This design was run with a modified .lib file in place of the original IHP SG13G2 PDK's. Gate delays, capacitances and power were changed (see the excerpt below), so these are not the results of the original IHP SG13G2. The PDK's .lef, .gds and wire RC files are unchanged.

`src/rtl/dmem_bus_bridge.sv`:
```
// dmem_bus_bridge: turns load/store controller strobes into one req/ack bus transfer and stalls the pipeline until it completes.
// Optional bus watchdog: define DMEM_BUS_TIMEOUT_EN to abort transfers after TIMEOUT_CYCLES wait cycles.
module dmem_bus_bridge #(
    parameter int ADDR_WIDTH     = 32,
    parameter int TIMEOUT_CYCLES = 15
) (
    input  logic                  clk,
    input  logic                  rst,
    input  logic                  read,
    input  logic                  write,
    input  logic                  exception,
    input  logic [3:0]            maskByte,
    input  logic [ADDR_WIDTH-1:0] address,
    input  logic [31:0]           writeData,
    output logic [31:0]           dataMemOut,
    output logic                  stall,
    output logic                  done,
    output logic                  fault,
    output logic                  bus_req,
    output logic                  bus_we,
    output logic [ADDR_WIDTH-1:0] bus_addr,
    output logic [3:0]            bus_be,
    output logic [31:0]           bus_wdata,
    input  logic [31:0]           bus_rdata,
    input  logic                  bus_ack,
    input  logic                  bus_err,
    output logic [1:0]            dbg_state
);

    // Bus handshake: bus_req rises the cycle after accept and stays high, with
    // bus_we/addr/be/wdata held stable, until a cycle in which bus_ack or
    // bus_err is sampled high (bus_err wins); it then drops for at least one cycle.
    typedef enum logic [1:0] {
        IDLE = 2'd0,
        REQ  = 2'd1,
        DONE = 2'd2
    } state_t;

    localparam logic [ADDR_WIDTH-1:0] WORD_MASK = ~ADDR_WIDTH'(3);

    state_t state;
    state_t state_nx;
    logic   accept;
    logic   capture;
    logic   fault_nx;
    logic   req_timeout;

    assign dbg_state = state;

`ifdef DMEM_BUS_TIMEOUT_EN
    localparam int CW = $clog2(TIMEOUT_CYCLES + 1);
    logic [CW-1:0] wait_cnt;

    // Counts REQ cycles that ended without a response; zero whenever outside REQ.
    always_ff @(posedge clk or posedge rst) begin
        if (rst) begin
            wait_cnt <= '0;
        end else if (state != REQ) begin
            wait_cnt <= '0;
        end else if (!bus_ack && !bus_err) begin
            wait_cnt <= wait_cnt + 1'b1;
        end
    end

    assign req_timeout = (state == REQ) && !bus_ack && !bus_err &&
                         (wait_cnt == CW'(TIMEOUT_CYCLES - 1));
`else
    assign req_timeout = 1'b0;
`endif

    always_ff @(posedge clk or posedge rst) begin
        if (rst) begin
            state <= IDLE;
        end else begin
            state <= state_nx;
        end
    end

    always_comb begin
        state_nx = state;
        stall    = 1'b0;
        accept   = 1'b0;
        capture  = 1'b0;
        fault_nx = 1'b0;
        case (state)
            IDLE: begin
                if ((read || write) && !exception) begin
                    stall = 1'b1;
                    if (read && write) begin
                        state_nx = DONE;
                        fault_nx = 1'b1;
                    end else begin
                        accept   = 1'b1;
                        state_nx = REQ;
                    end
                end
            end
            REQ: begin
                stall = 1'b1;
                if (bus_err) begin
                    state_nx = DONE;
                    fault_nx = 1'b1;
                end else if (bus_ack) begin
                    state_nx = DONE;
                    capture  = !bus_we;
                end else if (req_timeout) begin
                    state_nx = DONE;
                    fault_nx = 1'b1;
                end
            end
            DONE: begin
                // Strobes still belong to the completing instruction here.
                state_nx = IDLE;
            end
            default: begin
                state_nx = IDLE;
            end
        endcase
    end

    always_ff @(posedge clk or posedge rst) begin
        if (rst) begin
            bus_req    <= 1'b0;
            bus_we     <= 1'b0;
            bus_addr   <= '0;
            bus_be     <= '0;
            bus_wdata  <= '0;
            dataMemOut <= '0;
            done       <= 1'b0;
            fault      <= 1'b0;
        end else begin
            bus_req <= (state_nx == REQ);
            // DONE always returns to IDLE, so entering it is a single-cycle pulse.
            done    <= (state_nx == DONE);
            fault   <= fault_nx;
            if (accept) begin
                bus_addr  <= address & WORD_MASK;
                bus_be    <= maskByte;
                bus_wdata <= writeData;
                bus_we    <= write;
            end
            if (capture) begin
                dataMemOut <= bus_rdata;
            end
        end
    end

endmodule

```
`config.mk`:
```
export PLATFORM = ihp-sg13g2
export DESIGN_NAME = dmem_bus_bridge
export DESIGN_NICKNAME = d
export VERILOG_FILES = /design/src/rtl/dmem_bus_bridge.sv
export SDC_FILE = /design/constraint.sdc
export NUM_CORES = 1
export LEC_CHECK = 0
export BUFFER_PORTS_ARGS = -buffer_cell sg13g2_buf_2
export CAP_MARGIN = 0
export CORE_MARGIN = 24
export CORE_UTILIZATION = 45
export CTS_CLUSTER_DIAMETER = 50
export DETAILED_ROUTE_END_ITERATION = 6
export HOLD_SLACK_MARGIN = 0.1
export LIB_FILES = /design/modified/sg13g2_stdcell_typ_1p20V_25C.lib
export PLACE_DENSITY = 0.88
export RECOVER_POWER = 25
export SKIP_CTS_REPAIR_TIMING = 1
export SLEW_MARGIN = 10
export SYNTH_ARGS = -nofsm -noshare
export SYNTH_HDL_FRONTEND = slang
export SYNTH_SLANG_ARGS = --single-unit
```
`constraint.sdc`:
```
create_clock -name clk -period 2.65 [get_ports clk]
set_clock_uncertainty 0.1 [all_clocks]
set_input_delay 0.1325 -clock clk [delete_from_list [all_inputs] [get_ports clk]]
set_output_delay 0.1325 -clock clk [all_outputs]
set_load 0.02 [all_outputs]
```
`ihp-sg13g2_excerpts/config.mk`:
```
# Some lines of ihp-sg13g2/config.mk
# A value set with ?= is a default, which the design's own settings replace.
export DONT_USE_CELLS += \
sg13g2_lgcp_1 \
sg13g2_sighold \
sg13g2_slgcp_1 \
sg13g2_dfrbp_2
export CORE_MARGIN ?= 17.5
export PLACE_DENSITY ?= 0.65
export MIN_ROUTING_LAYER    ?= Metal2
export MAX_ROUTING_LAYER    ?= Metal5
```
`ihp-sg13g2_excerpts/tech.lef`:
```
# Some lines of ihp-sg13g2/lef/sg13g2_tech.lef
LAYER Metal2
  TYPE ROUTING ;
  DIRECTION VERTICAL ;
  PITCH 0.48 ;
  WIDTH 0.20 ;
END Metal2
LAYER Metal3
  TYPE ROUTING ;
  DIRECTION HORIZONTAL ;
  PITCH 0.42 ;
  WIDTH 0.20 ;
END Metal3
LAYER Metal4
  TYPE ROUTING ;
  DIRECTION VERTICAL ;
  PITCH 0.48 ;
  WIDTH 0.20 ;
END Metal4
LAYER Metal5
  TYPE ROUTING ;
  DIRECTION HORIZONTAL ;
  PITCH 0.42 ;
  WIDTH 0.20 ;
END Metal5
# Some lines of ihp-sg13g2/lef/sg13g2_stdcell.lef
SITE CoreSite
  CLASS CORE ;
  SIZE 0.48 BY 3.78 ;
END CoreSite
```
`ihp-sg13g2_excerpts/setRC.tcl`:
```
# Some lines of ihp-sg13g2/setRC.tcl
# Resistance in kohm and capacitance in pF, per um of wire. Final timing uses extracted values instead.
set_layer_rc -layer Metal2 -resistance 2.53519E-03 -capacitance 1.69121E-04
set_layer_rc -layer Metal3 -resistance 1.54329E-03 -capacitance 1.82832E-04
set_layer_rc -layer Metal4 -resistance 6.31424E-04 -capacitance 1.66454E-04
set_layer_rc -layer Metal5 -resistance 6.84051E-04 -capacitance 8.57431E-05
set_wire_rc -signal -resistance 2.07259E-03 -capacitance 1.73072E-04
set_wire_rc -clock -resistance 2.48603E-03 -capacitance 1.44812E-04
```
`ihp-sg13g2_excerpts/modified/cells.lib`:
```
/* modified .lib (not the original values) */
/* An excerpt, not the whole library; the values are the modified ones that the flow read. It holds,
   for a selection of cell families, the type with the most total area after synthesis of run 1. It
   also covers part of the worst setup path after layout of run 1. Some of that path's arcs have
   their delay table, with only the index points near the path's slews and loads. Of an arc's
   conditions, only those that set its delay on the path are kept. Further tables are examples, with
   their first few index points only. Other cells, attributes and tables are omitted. */
/* /design/modified/sg13g2_stdcell_typ_1p20V_25C.lib (modified) */
library (sg13g2_stdcell_typ_1p20V_25C) {
  delay_model : table_lookup;
  capacitive_load_unit (1,pf);
  leakage_power_unit : "1pW";
  time_unit : "1ns";
  voltage_unit : "1V";
  nom_voltage : 1.2;
  power_lut_template (POWER_7x7ds1) {
    variable_1 : input_transition_time;
    variable_2 : total_output_net_capacitance;
  }
  lu_table_template (TIMING_DELAY_7x7ds1) {
    variable_1 : input_net_transition;
    variable_2 : total_output_net_capacitance;
  }
  power_lut_template (passive_POWER_7x1ds1) {
    variable_1 : input_transition_time;
  }
  cell (sg13g2_a21oi_1) {
    area : 9.072;
    cell_leakage_power : 217.506;
    pin (Y) {
      direction : "output";
      function : "!((A1*A2)+B1)";
      timing () {
        related_pin : "A1";
        timing_sense : negative_unate;
        timing_type : combinational;
        cell_rise (TIMING_DELAY_7x7ds1) {
          index_1 ("0.0186, 0.0966");
          index_2 ("0.001, 0.0234, 0.039");
          values ( \
            "0.0544158, 0.207295, 0.311734", \
            "0.0842714, 0.244948, 0.349878" \
          );
        }
      }
    }
    pin (A1) {
      direction : "input";
      capacitance : 0.00268239;
    }
    pin (A2) {
      direction : "input";
      capacitance : 0.00271405;
    }
    pin (B1) {
      direction : "input";
      capacitance : 0.00256168;
    }
  }
  cell (sg13g2_buf_1) {
    area : 7.2576;
    pin (X) {
      direction : "output";
      function : "A";
      timing () {
        related_pin : "A";
        timing_sense : positive_unate;
        timing_type : combinational;
        cell_fall (TIMING_DELAY_7x7ds1) {
          index_1 ("0.0186, 0.0966, 0.174, 0.3294");
          index_2 ("0.001, 0.0234, 0.039");
          values ( \
            "0.0400507, 0.0819972, 0.108508", \
            "0.0649658, 0.108023, 0.134585", \
            "0.08012, 0.124233, 0.150877", \
            "0.100871, 0.147888, 0.17446" \
          );
        }
      }
    }
    pin (A) {
      direction : "input";
      capacitance : 0.00210495;
    }
  }
  cell (sg13g2_buf_8) {
    area : 23.5872;
    cell_leakage_power : 1835.63;
    pin (X) {
      direction : "output";
      function : "A";
      internal_power () {
        related_pin : "A";
        rise_power (POWER_7x7ds1) {
          index_1 ("0.0186, 0.0966");
          index_2 ("0.001, 0.1872");
          values ( \
            "0.0594187, 0.0662143", \
            "0.0582482, 0.0629505" \
          );
        }
      }
    }
    pin (A) {
      direction : "input";
      capacitance : 0.00796618;
    }
  }
  cell (sg13g2_dfrbpq_1) {
    area : 48.9888;
    cell_leakage_power : 1393.71;
    pin (Q) {
      direction : "output";
      function : "IQ";
      timing () {
        related_pin : "CLK";
        timing_sense : non_unate;
        timing_type : rising_edge;
        cell_fall (TIMING_DELAY_7x7ds1) {
          index_1 ("0.0186, 0.0966, 0.174");
          index_2 ("0.039, 0.0648");
          values ( \
            "0.165737, 0.204584", \
            "0.19149, 0.230317", \
            "0.208637, 0.247451" \
          );
        }
      }
    }
    pin (CLK) {
      direction : "input";
      capacitance : 0.00232653;
      internal_power () {
        rise_power (passive_POWER_7x1ds1) {
          index_1 ("0.0186, 0.0966");
          values ( \
            "0.0183377, 0.0176964" \
          );
        }
      }
    }
    pin (D) {
      direction : "input";
      capacitance : 0.00119248;
    }
    pin (RESET_B) {
      direction : "input";
      capacitance : 0.00427279;
    }
    ff (IQ,IQN) {
      clear : "RESET_B'";
      clocked_on : "CLK";
      next_state : "D";
    }
  }
  cell (sg13g2_inv_1) {
    area : 5.4432;
    cell_leakage_power : 154.988;
    pin (Y) {
      direction : "output";
      function : "!(A)";
      timing () {
        related_pin : "A";
        timing_sense : negative_unate;
        timing_type : combinational;
        cell_rise (TIMING_DELAY_7x7ds1) {
          index_1 ("0.0186, 0.0966");
          index_2 ("0.001, 0.0234, 0.039");
          values ( \
            "0.0170687, 0.0704644, 0.106354", \
            "0.0330617, 0.105725, 0.143044" \
          );
        }
      }
    }
    pin (A) {
      direction : "input";
      capacitance : 0.00344094;
    }
  }
  cell (sg13g2_mux2_1) {
    area : 18.144;
    cell_leakage_power : 586.287;
    pin (X) {
      direction : "output";
      function : "(!S*A0)+(S*A1)";
      timing () {
        related_pin : "S";
        timing_sense : negative_unate;
        timing_type : combinational;
        when : "(A0 * !A1)";
        cell_rise (TIMING_DELAY_7x7ds1) {
          index_1 ("0.0186, 0.0966");
          index_2 ("0.001, 0.0234");
          values ( \
            "0.0832046, 0.133059", \
            "0.107181, 0.15711" \
          );
        }
      }
      internal_power () {
        related_pin : "S";
        rise_power (POWER_7x7ds1) {
          index_1 ("0.0186, 0.0966, 0.174");
          index_2 ("0.001, 0.0234");
          values ( \
            "0.0122536, 0.0127674", \
            "0.0121303, 0.0126181", \
            "0.0120882, 0.0124804" \
          );
        }
      }
    }
    pin (A0) {
      direction : "input";
      capacitance : 0.0025303;
    }
    pin (A1) {
      direction : "input";
      capacitance : 0.002625;
    }
    pin (S) {
      direction : "input";
      capacitance : 0.00459578;
    }
  }
  cell (sg13g2_nand2_1) {
    area : 7.2576;
    cell_leakage_power : 193.365;
    pin (Y) {
      direction : "output";
      function : "!(A*B)";
      timing () {
        related_pin : "A";
        timing_sense : negative_unate;
        timing_type : combinational;
        cell_fall (TIMING_DELAY_7x7ds1) {
          index_1 ("0.174, 0.3294, 0.6408");
          index_2 ("0.0234, 0.039");
          values ( \
            "0.148887, 0.199941", \
            "0.190295, 0.250188", \
            "0.251397, 0.327816" \
          );
        }
      }
    }
    pin (A) {
      direction : "input";
      capacitance : 0.00294365;
    }
    pin (B) {
      direction : "input";
      capacitance : 0.00303768;
    }
  }
  cell (sg13g2_nor3_1) {
    area : 9.072;
    pin (Y) {
      direction : "output";
      function : "!(A+B+C)";
      timing () {
        related_pin : "B";
        timing_sense : negative_unate;
        timing_type : combinational;
        cell_rise (TIMING_DELAY_7x7ds1) {
          index_1 ("0.0186, 0.0966");
          index_2 ("0.001, 0.0234");
          values ( \
            "0.0806015, 0.305286", \
            "0.109026, 0.33775" \
          );
        }
      }
    }
    pin (A) {
      direction : "input";
      capacitance : 0.00358307;
    }
    pin (B) {
      direction : "input";
      capacitance : 0.00359649;
    }
    pin (C) {
      direction : "input";
      capacitance : 0.00344952;
    }
  }
  cell (sg13g2_nor4_2) {
    area : 21.7728;
    cell_leakage_power : 522.782;
    pin (Y) {
      direction : "output";
      function : "!(A+B+C+D)";
    }
    pin (A) {
      direction : "input";
      capacitance : 0.00685307;
    }
    pin (B) {
      direction : "input";
      capacitance : 0.00680342;
    }
    pin (C) {
      direction : "input";
      capacitance : 0.00674975;
    }
    pin (D) {
      direction : "input";
      capacitance : 0.00658542;
    }
  }
  cell (sg13g2_o21ai_1) {
    area : 9.072;
    cell_leakage_power : 321.666;
    pin (Y) {
      direction : "output";
      function : "!((A1+A2)*B1)";
      timing () {
        related_pin : "A1";
        timing_sense : negative_unate;
        timing_type : combinational;
        cell_rise (TIMING_DELAY_7x7ds1) {
          index_1 ("0.0186, 0.0966");
          index_2 ("0.001, 0.0234, 0.039");
          values ( \
            "0.0748625, 0.250462, 0.370702", \
            "0.10679, 0.286756, 0.407313" \
          );
        }
      }
    }
    pin (A1) {
      direction : "input";
      capacitance : 0.00333783;
    }
    pin (A2) {
      direction : "input";
      capacitance : 0.00330719;
    }
    pin (B1) {
      direction : "input";
      capacitance : 0.00317753;
    }
  }
  cell (sg13g2_or2_1) {
    area : 9.072;
    cell_leakage_power : 197.619;
    pin (X) {
      direction : "output";
      function : "(A+B)";
      timing () {
        related_pin : "A";
        timing_sense : positive_unate;
        timing_type : combinational;
        cell_rise (TIMING_DELAY_7x7ds1) {
          index_1 ("0.0186, 0.0966, 0.174");
          index_2 ("0.001, 0.0234");
          values ( \
            "0.054112, 0.117447", \
            "0.0897892, 0.153627", \
            "0.112797, 0.177469" \
          );
        }
      }
    }
    pin (A) {
      direction : "input";
      capacitance : 0.00271563;
    }
    pin (B) {
      direction : "input";
      capacitance : 0.00252683;
    }
  }
  cell (sg13g2_tielo) {
    area : 7.2576;
    cell_leakage_power : 77.5163;
    pin (L_LO) {
      direction : "output";
      function : "0";
    }
  }
  cell (sg13g2_xor2_1) {
    area : 14.5152;
    cell_leakage_power : 251.351;
    pin (X) {
      direction : "output";
      function : "(A^B)";
      timing () {
        related_pin : "A";
        timing_sense : non_unate;
        timing_type : combinational;
        cell_rise (TIMING_DELAY_7x7ds1) {
          index_1 ("0.0186, 0.0966, 0.174");
          index_2 ("0.001, 0.0234");
          values ( \
            "0.0434574, 0.141094", \
            "0.0646313, 0.165588", \
            "0.077589, 0.186206" \
          );
        }
      }
    }
    pin (A) {
      direction : "input";
      capacitance : 0.00488348;
    }
    pin (B) {
      direction : "input";
      capacitance : 0.00436527;
    }
  }
}
```
Results with the modified .lib:
======== Cells and area after synthesis of run 1, for the excerpt's cell types ========
instances and area
  library cell     count  area (sq um)
  dfrbpq_1         102    4996.9
  mux2_1           96     1741.8
  buf_8            3      70.8
  buf_1            7      50.8
  a21oi_1          5      45.4
  inv_1            4      21.8
  nand2_1          3      21.8
  nor4_2           1      21.8
  o21ai_1          2      18.1
  xor2_1           1      14.5
  nor3_1           1      9.1
  or2_1            1      9.1
  tielo            1      7.3
  other types (6)  10     121.6
  total            237    7150.6

======== Cell delays on the worst setup path of the routed design of run 1 ========
Extracted parasitics: loads include the wires, and delays are computed at the effective capacitance, not at the whole load.
launch
  kind .................................... reg2reg
  launch clock arrival .................... 0.2340 ns
arcs
  library cell  timing arc  edges       wire delay to the input (ns)  slew at the input (ns)  fanout  load capacitance (pF)  arc delay (ns)  output arrival (ns)
  dfrbpq_1      CLK->Q      rise->fall  0.0000                        0.0243                  8       0.0423                 0.1721          0.4061
  nor3_1        B->Y        fall->rise  0.0008                        0.0915                  2       0.0100                 0.1984          0.6053
  nand2_1       A->Y        rise->fall  0.0002                        0.1831                  7       0.0388                 0.2017          0.8072
  buf_1         A->X        fall->fall  0.0007                        0.1768                  6       0.0367                 0.1470          0.9549
  buf_1         A->X        fall->fall  0.0006                        0.0912                  6       0.0337                 0.1232          1.0787
  buf_1         A->X        fall->fall  0.0003                        0.0838                  7       0.0388                 0.1297          1.2087
  buf_1         A->X        fall->fall  0.0001                        0.0951                  6       0.0358                 0.1283          1.3371
  mux2_1        S->X        fall->rise  0.0006                        0.0885                  1       0.0053                 0.1143          1.4519
at the end point
  data arrival time ....................... 1.4520 ns
  data required time ...................... 2.7008 ns
  setup slack ............................. 1.2488 ns

Results with the modified .lib:
==> results_dict.tcl, run 1 <==
set metrics [dict create \
    maxCapViolCount 0 \
    worst_ep_required_time_ps 2700 \
    cts-root-buf "buf_4" \
    ios 214 \
    finalNetCount 691 \
    syn-mean-instance-area_um2 30.2 \
    synth_cell_types 19 \
    via_per_inst 5.41 \
    slowest_delay_ps 200 \
    final-max-slew-violation-count 0 \
    layout-drive-gt1-share 0.404 \
    crit_family "buffers and inverters" \
    synth_most_common_cell "dfrbpq_1" \
    synth.area.top_cells "dfrbpq_1 70%, mux2_1 24%, buf_8 0.99%" \
    placed_area_um2 9120 \
    initial_core_util 0.470 \
    drc 0 \
    clkSinkCount 102 \
    tns_ps 0 \
    die_h_um 174 \
    cts_htree_levels 4 \
    grt_max_degree 17 \
    taps 0 \
    regToRegStartpoint "dbg_state[0]" \
    netlist_area_um2 7150 \
    num_antenna_cells 0 \
    max_freq_mhz 714 \
    critPathLaunchType "flop" \
    worst_hold_path.endpoint "bus_wdata[2]" \
    dp_cells 464 \
    antenna_left 0 \
    worstPathArrival_ps 1450 \
    antenna_found_initial 0 \
    synthFlopType "dfrbpq_1" \
    cts.path.max_buffers 2 \
    synth_top_area_frac 0.699 \
    cp_max_fo 8 \
    place.gp.congestion 0.600 \
    critPathKind "flop to flop" \
    ir_drop_uv 12700 \
    r2r_setup_slack_ps 1250 \
    route.detailed.wl_per_inst_um 35.0 \
    die_w_um 174 \
    area_growth_pct 57.3 \
    worst-path-buf-inv 4 \
    grt_pass1_wl_um 25000 \
    track_usage 0.0756 \
    failed_checks "hold timing, fanout limit" \
    status "complete, but fails checks" \
    r2r_cells 7 \
    gr-total-overflow 0 \
    drv_fanout 1 \
    fin_crit_ps 1400 \
    coreArea_um2 15200 \
    rows 32 \
    worst_slew_pin_slew_ps 362 \
    leakagePower_nw 722 \
    worstHoldStart "writeData[2]" \
    final_util 0.740 \
    hp-class "input port to flop" \
    fillers 563 \
    whs_ps -33.6 \
    crit_slowest_cell "nor3_1" \
    finalWirelength_um 20700 \
    ys_ff_latch 102 \
    crit_top_cell "buf_1" \
    syn_inst 237 \
    powerDensity_nw_per_um2 716 \
    clk_latency_ps 230 \
    finalHoldViolations 4 \
    slew_headroom 0.856 \
    firstDrtPassIters 4 \
    ys_warn_count 1 \
    dp_hpwl_um 14800 \
    grt_pass1_vias 2998 \
    crit_path_cell_trace "nor3_1 -> nand2_1 -> buf_1 -> buf_1 -> buf_1 -> buf_1 -> mux2_1" \
    path_depth 7 \
    ys_top_cells_by_count "102 x dfrbpq_1, 96 x mux2_1, 7 x buf_1" \
    cts-buffers-inserted 17 \
    rsz0062_at_grt "no" \
    clkSlewWorstSetupHoldPaths_ps 20 \
    min_path_cells 2 \
    r2r-end "bus_wdata[25]" \
    die_area_um2 30300 \
    finalCritPeriodShare 0.529 \
    synth_largest_area_cell "dfrbpq_1" \
    yosysSeqAreaShare 0.699 \
    cts_tree "built" \
    initialDrtViolationCount 217 \
    final_cells 592 \
    num_vias 3205 \
    setup.worst_path.end_class "flop" \
    setup_viol 0 \
    postLayoutCellArea_um2 11300 \
    io_buffers 209 \
]
report_power, final:
part	internal (W)	total, W	switching [W]
sequential	0.00479	0.00500	0.000210
combinational	0.00114	0.00188	0.000743
clock	0.000843	0.00117	0.000332
total	0.00676	0.00805	0.00129
layer usage:
layer   vias to the layer above  track usage  wire length [µm]
Metal5                        -            0                 0
Metal4                        0            0               341
Metal3                       53        0.119              8080
Metal2                     1536        0.192             12300
Metal1                     1616            -                 -
final cells by class:
type                            instances  area [µm²]  share of cell area
Inverter                                4        21.8             0.00194
Timing Repair Buffer                  341        3770               0.335
Multi-Input combinational cell        116        1970               0.175
Tie cell                                2        14.5             0.00129
Clock buffer                           27         483              0.0429
Sequential cell                       102        5000               0.444
worst reg2reg max path: cells and delay by family (launching register included):
kind                   cells  stage delay, ps
buffers and inverters      4             530
muxes                      1             110
DFF                        1             170
and+or+nand+nor            2             400
flip-flops by register name, summed over array words and instances (netlist names):
| register | flops |
|---|---|
| dbg_state | 1 |
| bus_addr | 30 |
| fault | 1 |
| bus_wdata | 32 |
| bus_we | 1 |
| bus_be | 4 |
| dataMemOut | 32 |
| done | 1 |
layout by cell type, fill, tap and decap left out, drive strengths merged:
| cell type | count |
|---|---|
| buf | 267 |
| dfrbpq | 102 |
| dlygate4sd3 | 101 |
| mux2 | 98 |
| a21oi | 5 |
| inv | 4 |
| nand2 | 3 |
| o21ai | 2 |
| tielo | 2 |
| nand2b | 2 |
| nor4 | 2 |
| nor3 | 1 |
| xor2 | 1 |
| or2 | 1 |
| nand4 | 1 |
how the worst max path moves through the flow:
stage,from,to,slack [ps]
2_1_floorplan,rst,bus_addr[10],1110
3_3_place_gp,exception,bus_wdata[25],1330
3_5_place_dp,dbg_state[0],bus_wdata[29],1260
6_report,dbg_state[0],bus_wdata[25],1250
4_1_cts,dbg_state[0],bus_wdata[25],1250
5_1_grt,dbg_state[0],bus_wdata[25],1120
cells by family after synthesis:
group           share of synthesized area
flops                               0.699
mux                                 0.249
buf+inv                            0.0251
simple gates                       0.0150
compound gates                    0.00888
xor+xnor                          0.00203
other cells                       0.00101
stage by stage:
| stage | power [W] | worst slack [ps] |
|---|---|---|
| final | 0.00805 | 1250 |
| after global routing | 0.00825 | 1120 |
| after floorplan | 0.00582 | 1110 |
| after global placement | 0.00666 | 1330 |
| after CTS | 0.00789 | 1250 |
| after detailed placement | 0.00671 | 1260 |
Note: power is estimated with default switching activity, not from simulation.
==> inputs of run 2 (changes only) <==
clock period = 1.3 ns   (was 2.65 ns; I/O delays follow)
Results with the modified .lib:
==> results_dict.tcl, run 2 (synthesis gave the netlist of run 1 again) <==
set metrics [dict create \
    grt_max_degree 17 \
    cts.path.max_buffers 2 \
    initial_core_util 0.470 \
    pwr-share-seq 0.620 \
    layout-drive-gt1-share 0.405 \
    powerDensity_nw_per_um2 1460 \
    num_vias 3239 \
    metal2_length_um 12800 \
    die_w_um 174 \
    reg_top3 "bus_wdata (32), dataMemOut (32), bus_addr (30)" \
    slowest_delay_ps 310 \
    cts_htree_levels 4 \
    grt_pass1_vias 3065 \
    crit_family "simple AND/OR/NAND/NOR gates" \
    cts-buffers-inserted 17 \
    finalCritPeriodShare 0.973 \
    top_layer "Metal5" \
    finalWirelength_um 21300 \
    coreArea_um2 15200 \
    dp_cells 469 \
    clk_latency_ps 230 \
    cts_tree "built" \
    wl_metal4_um 238 \
    drv_fanout 1 \
    dp_hpwl_um 15100 \
    route.detailed.wl_per_inst_um 35.7 \
    dr_wl_metal3_um 8210 \
    leakagePower_nw 722 \
    antenna_found_initial 0 \
    final_cell_mix "219 x buf_2, 102 x dfrbpq_1, 101 x dlygate4sd3_1, 96 x mux2_1, 34 x buf_1" \
    taps 0 \
    worst-path-buf-inv 2 \
    ios 214 \
    crit_path_cell_trace "nand2b_2 -> nor4_2 -> buf_1 -> mux2_1 -> dlygate4sd3_1" \
    pwr-share-clk 0.146 \
    crit_slowest_cell "nor4_2" \
    io_buffers 209 \
    antenna_left 0 \
    drc 0 \
    max_freq_mhz 791 \
    place.gp.congestion 0.590 \
    clkSlewWorstSetupHoldPaths_ps 20 \
    slew_headroom 0.848 \
    num_antenna_cells 0 \
    setup.worst_path.end_class "flop" \
    status "complete, but fails checks" \
    maxCapViolCount 0 \
    internal_power_w 0.0138 \
    area_growth_pct 58.1 \
    fin_crit_ps 1260 \
    tns_ps 0 \
    p_sw_w 0.00263 \
    hp-class "input port to flop" \
    cts-root-buf "buf_4" \
    failed_checks "hold timing, fanout limit" \
    p_comb_frac 0.234 \
    via_per_inst 5.43 \
    layout_commonest_cell "buf_2" \
    grt_pass1_wl_um 25600 \
    gr-total-overflow 0 \
    firstDrtPassIters 4 \
    cp_max_fo 8 \
    critPathLaunchType "flop" \
    worstPathArrival_ps 1320 \
    fillers 557 \
    die_area_um2 30300 \
    clkSinkCount 102 \
    rows 32 \
    final_cells 597 \
    critPathKind "flop to flop" \
    setup_viol 0 \
    whs_ps -128 \
    finalHoldViolations 5 \
    switching_share 0.160 \
    die_h_um 174 \
    initialDrtViolationCount 113 \
    finalNetCount 696 \
    final-max-slew-violation-count 0 \
    ir_drop_uv 21600 \
    track_usage 0.0777 \
    worst_slew_pin_slew_ps 382 \
    worst_ep_required_time_ps 1350 \
]
-- run 2: cell count changes in the layout (fill, tap and decap cells not counted) --
cell and change:
buf_1 +2, buf_2 +1, buf_4 +2
-- run 2: path summary, 6_finish.rpt --
path / start / endpoint / cells past startpoint / slack, ps
min: writeData[20] / bus_wdata[20] / 2 / -130
min reg2reg: bus_wdata[8] / bus_wdata[8] / 1 / 110
max: done / dataMemOut[20] / 5 / 40
min in group asynchronous: rst / dataMemOut[23] / 2 / 10
max reg2reg: done / dataMemOut[20] / 5 / 40
max in group asynchronous: rst / bus_wdata[24] / 4 / 730
-- run 2: cell type report --
| type | instances | area (µm²) | share of cell area |
|---|---|---|---|
| inverter | 4 | 21.8 | 0.00193 |
| tie | 2 | 14.5 | 0.00128 |
| clock buffer | 27 | 483 | 0.0427 |
| sequential | 102 | 5000 | 0.442 |
| multi-input combinational | 116 | 1970 | 0.174 |
| timing repair buffer | 346 | 3820 | 0.338 |
-- run 2: per-layer routing --
metal | track usage | vias up
Metal1 | - | 1633
Metal2 | 0.200 | 1549
Metal3 | 0.120 | 53
Metal4 | 0 | 4
Metal5 | 0 | -
-- run 2: stage by stage --
stage	instance area [µm²]	worst slack (ps)	total power [W]	utilization	hold slack (ps)
floorplan	7160	312	0.0118	-	29.9
global placement	9170	259	0.0136	0.603	97.3
detailed placement	9170	186	0.0137	0.603	98.6
CTS	9660	202	0.0161	0.635	-153
global route	11300	-15.7	0.0169	0.743	-145
finish	11300	35.4	0.0164	0.743	-128
-- run 2: worst register-to-register path, stage delays in order, from the launching register on --
cell	delay [ps]
dfrbpq_1	160
nand2b_2	100
nor4_2	310
buf_1	120
mux2_1	110
dlygate4sd3_1	280
-- run 2: power groups by stage --
stage          clock network [W]  logic [W]  registers (W)
2_1_floorplan                  0    0.00101         0.0108
3_3_place_gp                   0    0.00342         0.0102
3_5_place_dp                   0    0.00348         0.0102
4_1_cts                  0.00244    0.00349         0.0102
5_1_grt                  0.00256    0.00403         0.0103
6_report                 0.00240    0.00385         0.0102
==> inputs of run 3 (changes only) <==
PLACE_DENSITY = 0.79   (was 0.88)
Results with the modified .lib:
==> results_dict.tcl, run 3 (synthesis gave the netlist of run 1 again) <==
set metrics [dict create \
    io_buffers 209 \
    status "complete, but fails checks" \
    drv_fanout 1 \
    setup.worst_path.end_class "flop" \
    track_usage 0.0744 \
    drc 0 \
    layout-drive-gt1-share 0.408 \
    clk_latency_ps 230 \
    gr-total-overflow 0 \
    initial_core_util 0.470 \
    via_per_inst 5.29 \
    grt_use_metal3 0.124 \
    setup_viol 0 \
    whs_ps -130 \
    final_cell_mix "220 x buf_2, 102 x dfrbpq_1, 101 x dlygate4sd3_1, 96 x mux2_1, 31 x buf_1" \
    critPathLaunchType "flop" \
    grt_pass1_wl_um 24500 \
    antenna_found_initial 0 \
    setup_ws_ps 166 \
    num_vias 3146 \
    finalHoldViolations 8 \
    rsz0062_at_grt "no" \
    coreArea_um2 15200 \
    cts_tree "built" \
    ir_drop_uv 15100 \
    clkSinkCount 102 \
    p_sw_w 0.00258 \
    initialDrtViolationCount 133 \
    die_area_um2 30300 \
    final-seq-area_um2 5000 \
    route.detailed.wl_per_inst_um 33.7 \
    area_growth_pct 57.9 \
    taps 0 \
    failed_checks "hold timing, fanout limit" \
    rows 32 \
    leakagePower_nw 719 \
    grt_use_metal4 0 \
    worst_slew_pin_slew_ps 168 \
    firstDrtPassIters 4 \
    die_w_um 174 \
    final-max-slew-violation-count 0 \
    hp-class "input port to flop" \
    layout_commonest_cell "buf_2" \
    num_antenna_cells 0 \
    cp_max_fo 8 \
    cts_htree_levels 4 \
    pwr-share-clk 0.146 \
    finalCritPeriodShare 0.873 \
    place.gp.congestion 0.593 \
    cts-buffers-inserted 17 \
    clkSlewWorstSetupHoldPaths_ps 30 \
    dp_hpwl_um 14500 \
    die_h_um 174 \
    p_comb_frac 0.235 \
    powerDensity_nw_per_um2 1460 \
    worstPathArrival_ps 1190 \
    grt_pass1_vias 3085 \
    finalWirelength_um 20100 \
    preCtsSetupSlack_ps 260 \
    cts.path.max_buffers 2 \
    grt.busiest_layer "Metal2" \
    fin_crit_ps 1130 \
    worst_ep_required_time_ps 1350 \
    switching_share 0.157 \
    grt_max_degree 17 \
    maxCapViolCount 0 \
    slew_headroom 0.933 \
    grt_util_metal2 0.179 \
    cts-root-buf "buf_4" \
    ios 214 \
    max_freq_mhz 881 \
    multi_input_area_um2 1970 \
    fillers 569 \
    tns_ps 0 \
    internal_power_w 0.0138 \
    pwr-share-seq 0.619 \
    finalNetCount 694 \
    critPathKind "flop to flop" \
    antenna_left 0 \
    reg_top3 "bus_wdata (32), dataMemOut (32), bus_addr (30)" \
]
[run 3: cell count changes in the layout (fill, tap and decap cells not counted)]
cell	before	now
buf_1	34	31
buf_2	219	220
[run 3: final cells by class]
type | instances | share of cell area
tie | 2 | 0.00129
clock buffer | 27 | 0.0427
multi-input combinational | 116 | 0.174
sequential | 102 | 0.443
inverter | 4 | 0.00193
timing repair buffer | 344 | 0.337
[run 3: per-layer routing]
metal,part of all wire,vias up,wire (µm)
Metal1,-,1622,-
Metal2,0.58,1487,11600
Metal3,0.41,35,8310
Metal4,0.0057,2,115
Metal5,0.00030,-,6
[run 3: worst paths after layout]
| check | startpoint | endpoint | slack (ps) | depth (start not counted) |
|---|---|---|---|---|
| max | done | dataMemOut[3] | 170 | 5 |
| min | writeData[17] | bus_wdata[17] | -130 | 2 |
| max reg2reg | done | dataMemOut[3] | 170 | 5 |
| min reg2reg | bus_wdata[1] | bus_wdata[1] | 110 | 1 |
| max in group asynchronous | rst | bus_wdata[12] | 800 | 4 |
| min in group asynchronous | rst | done | -40 | 2 |
[run 3: power by group through the flow]
stage	registers [W]	logic, W	clock network [W]
5_1_grt	0.0103	0.00406	0.00255
6_report	0.0102	0.00386	0.00240
2_1_floorplan	0.0108	0.00101	0
3_3_place_gp	0.0102	0.00343	0
3_5_place_dp	0.0102	0.00347	0
4_1_cts	0.0102	0.00348	0.00243
[run 3: metrics by stage]
| stage | util | total power (W) | instances | area (µm²) |
|---|---|---|---|---|
| 2_1_floorplan | - | 0.0118 | 238 | 7160 |
| 3_3_place_gp | 0.602 | 0.0136 | 467 | 9160 |
| 3_5_place_dp | 0.602 | 0.0137 | 467 | 9160 |
| 4_1_cts | 0.634 | 0.0161 | 494 | 9640 |
| 5_1_grt | 0.742 | 0.0169 | 595 | 11300 |
| 6_report | 0.742 | 0.0164 | 595 | 11300 |
[run 3: worst max-delay path: stages, from the launching register on]
cell	delay [ps]
dfrbpq_1	160
nand2b_2	100
nor4_2	140
buf_1	140
mux2_1	130
dlygate4sd3_1	290
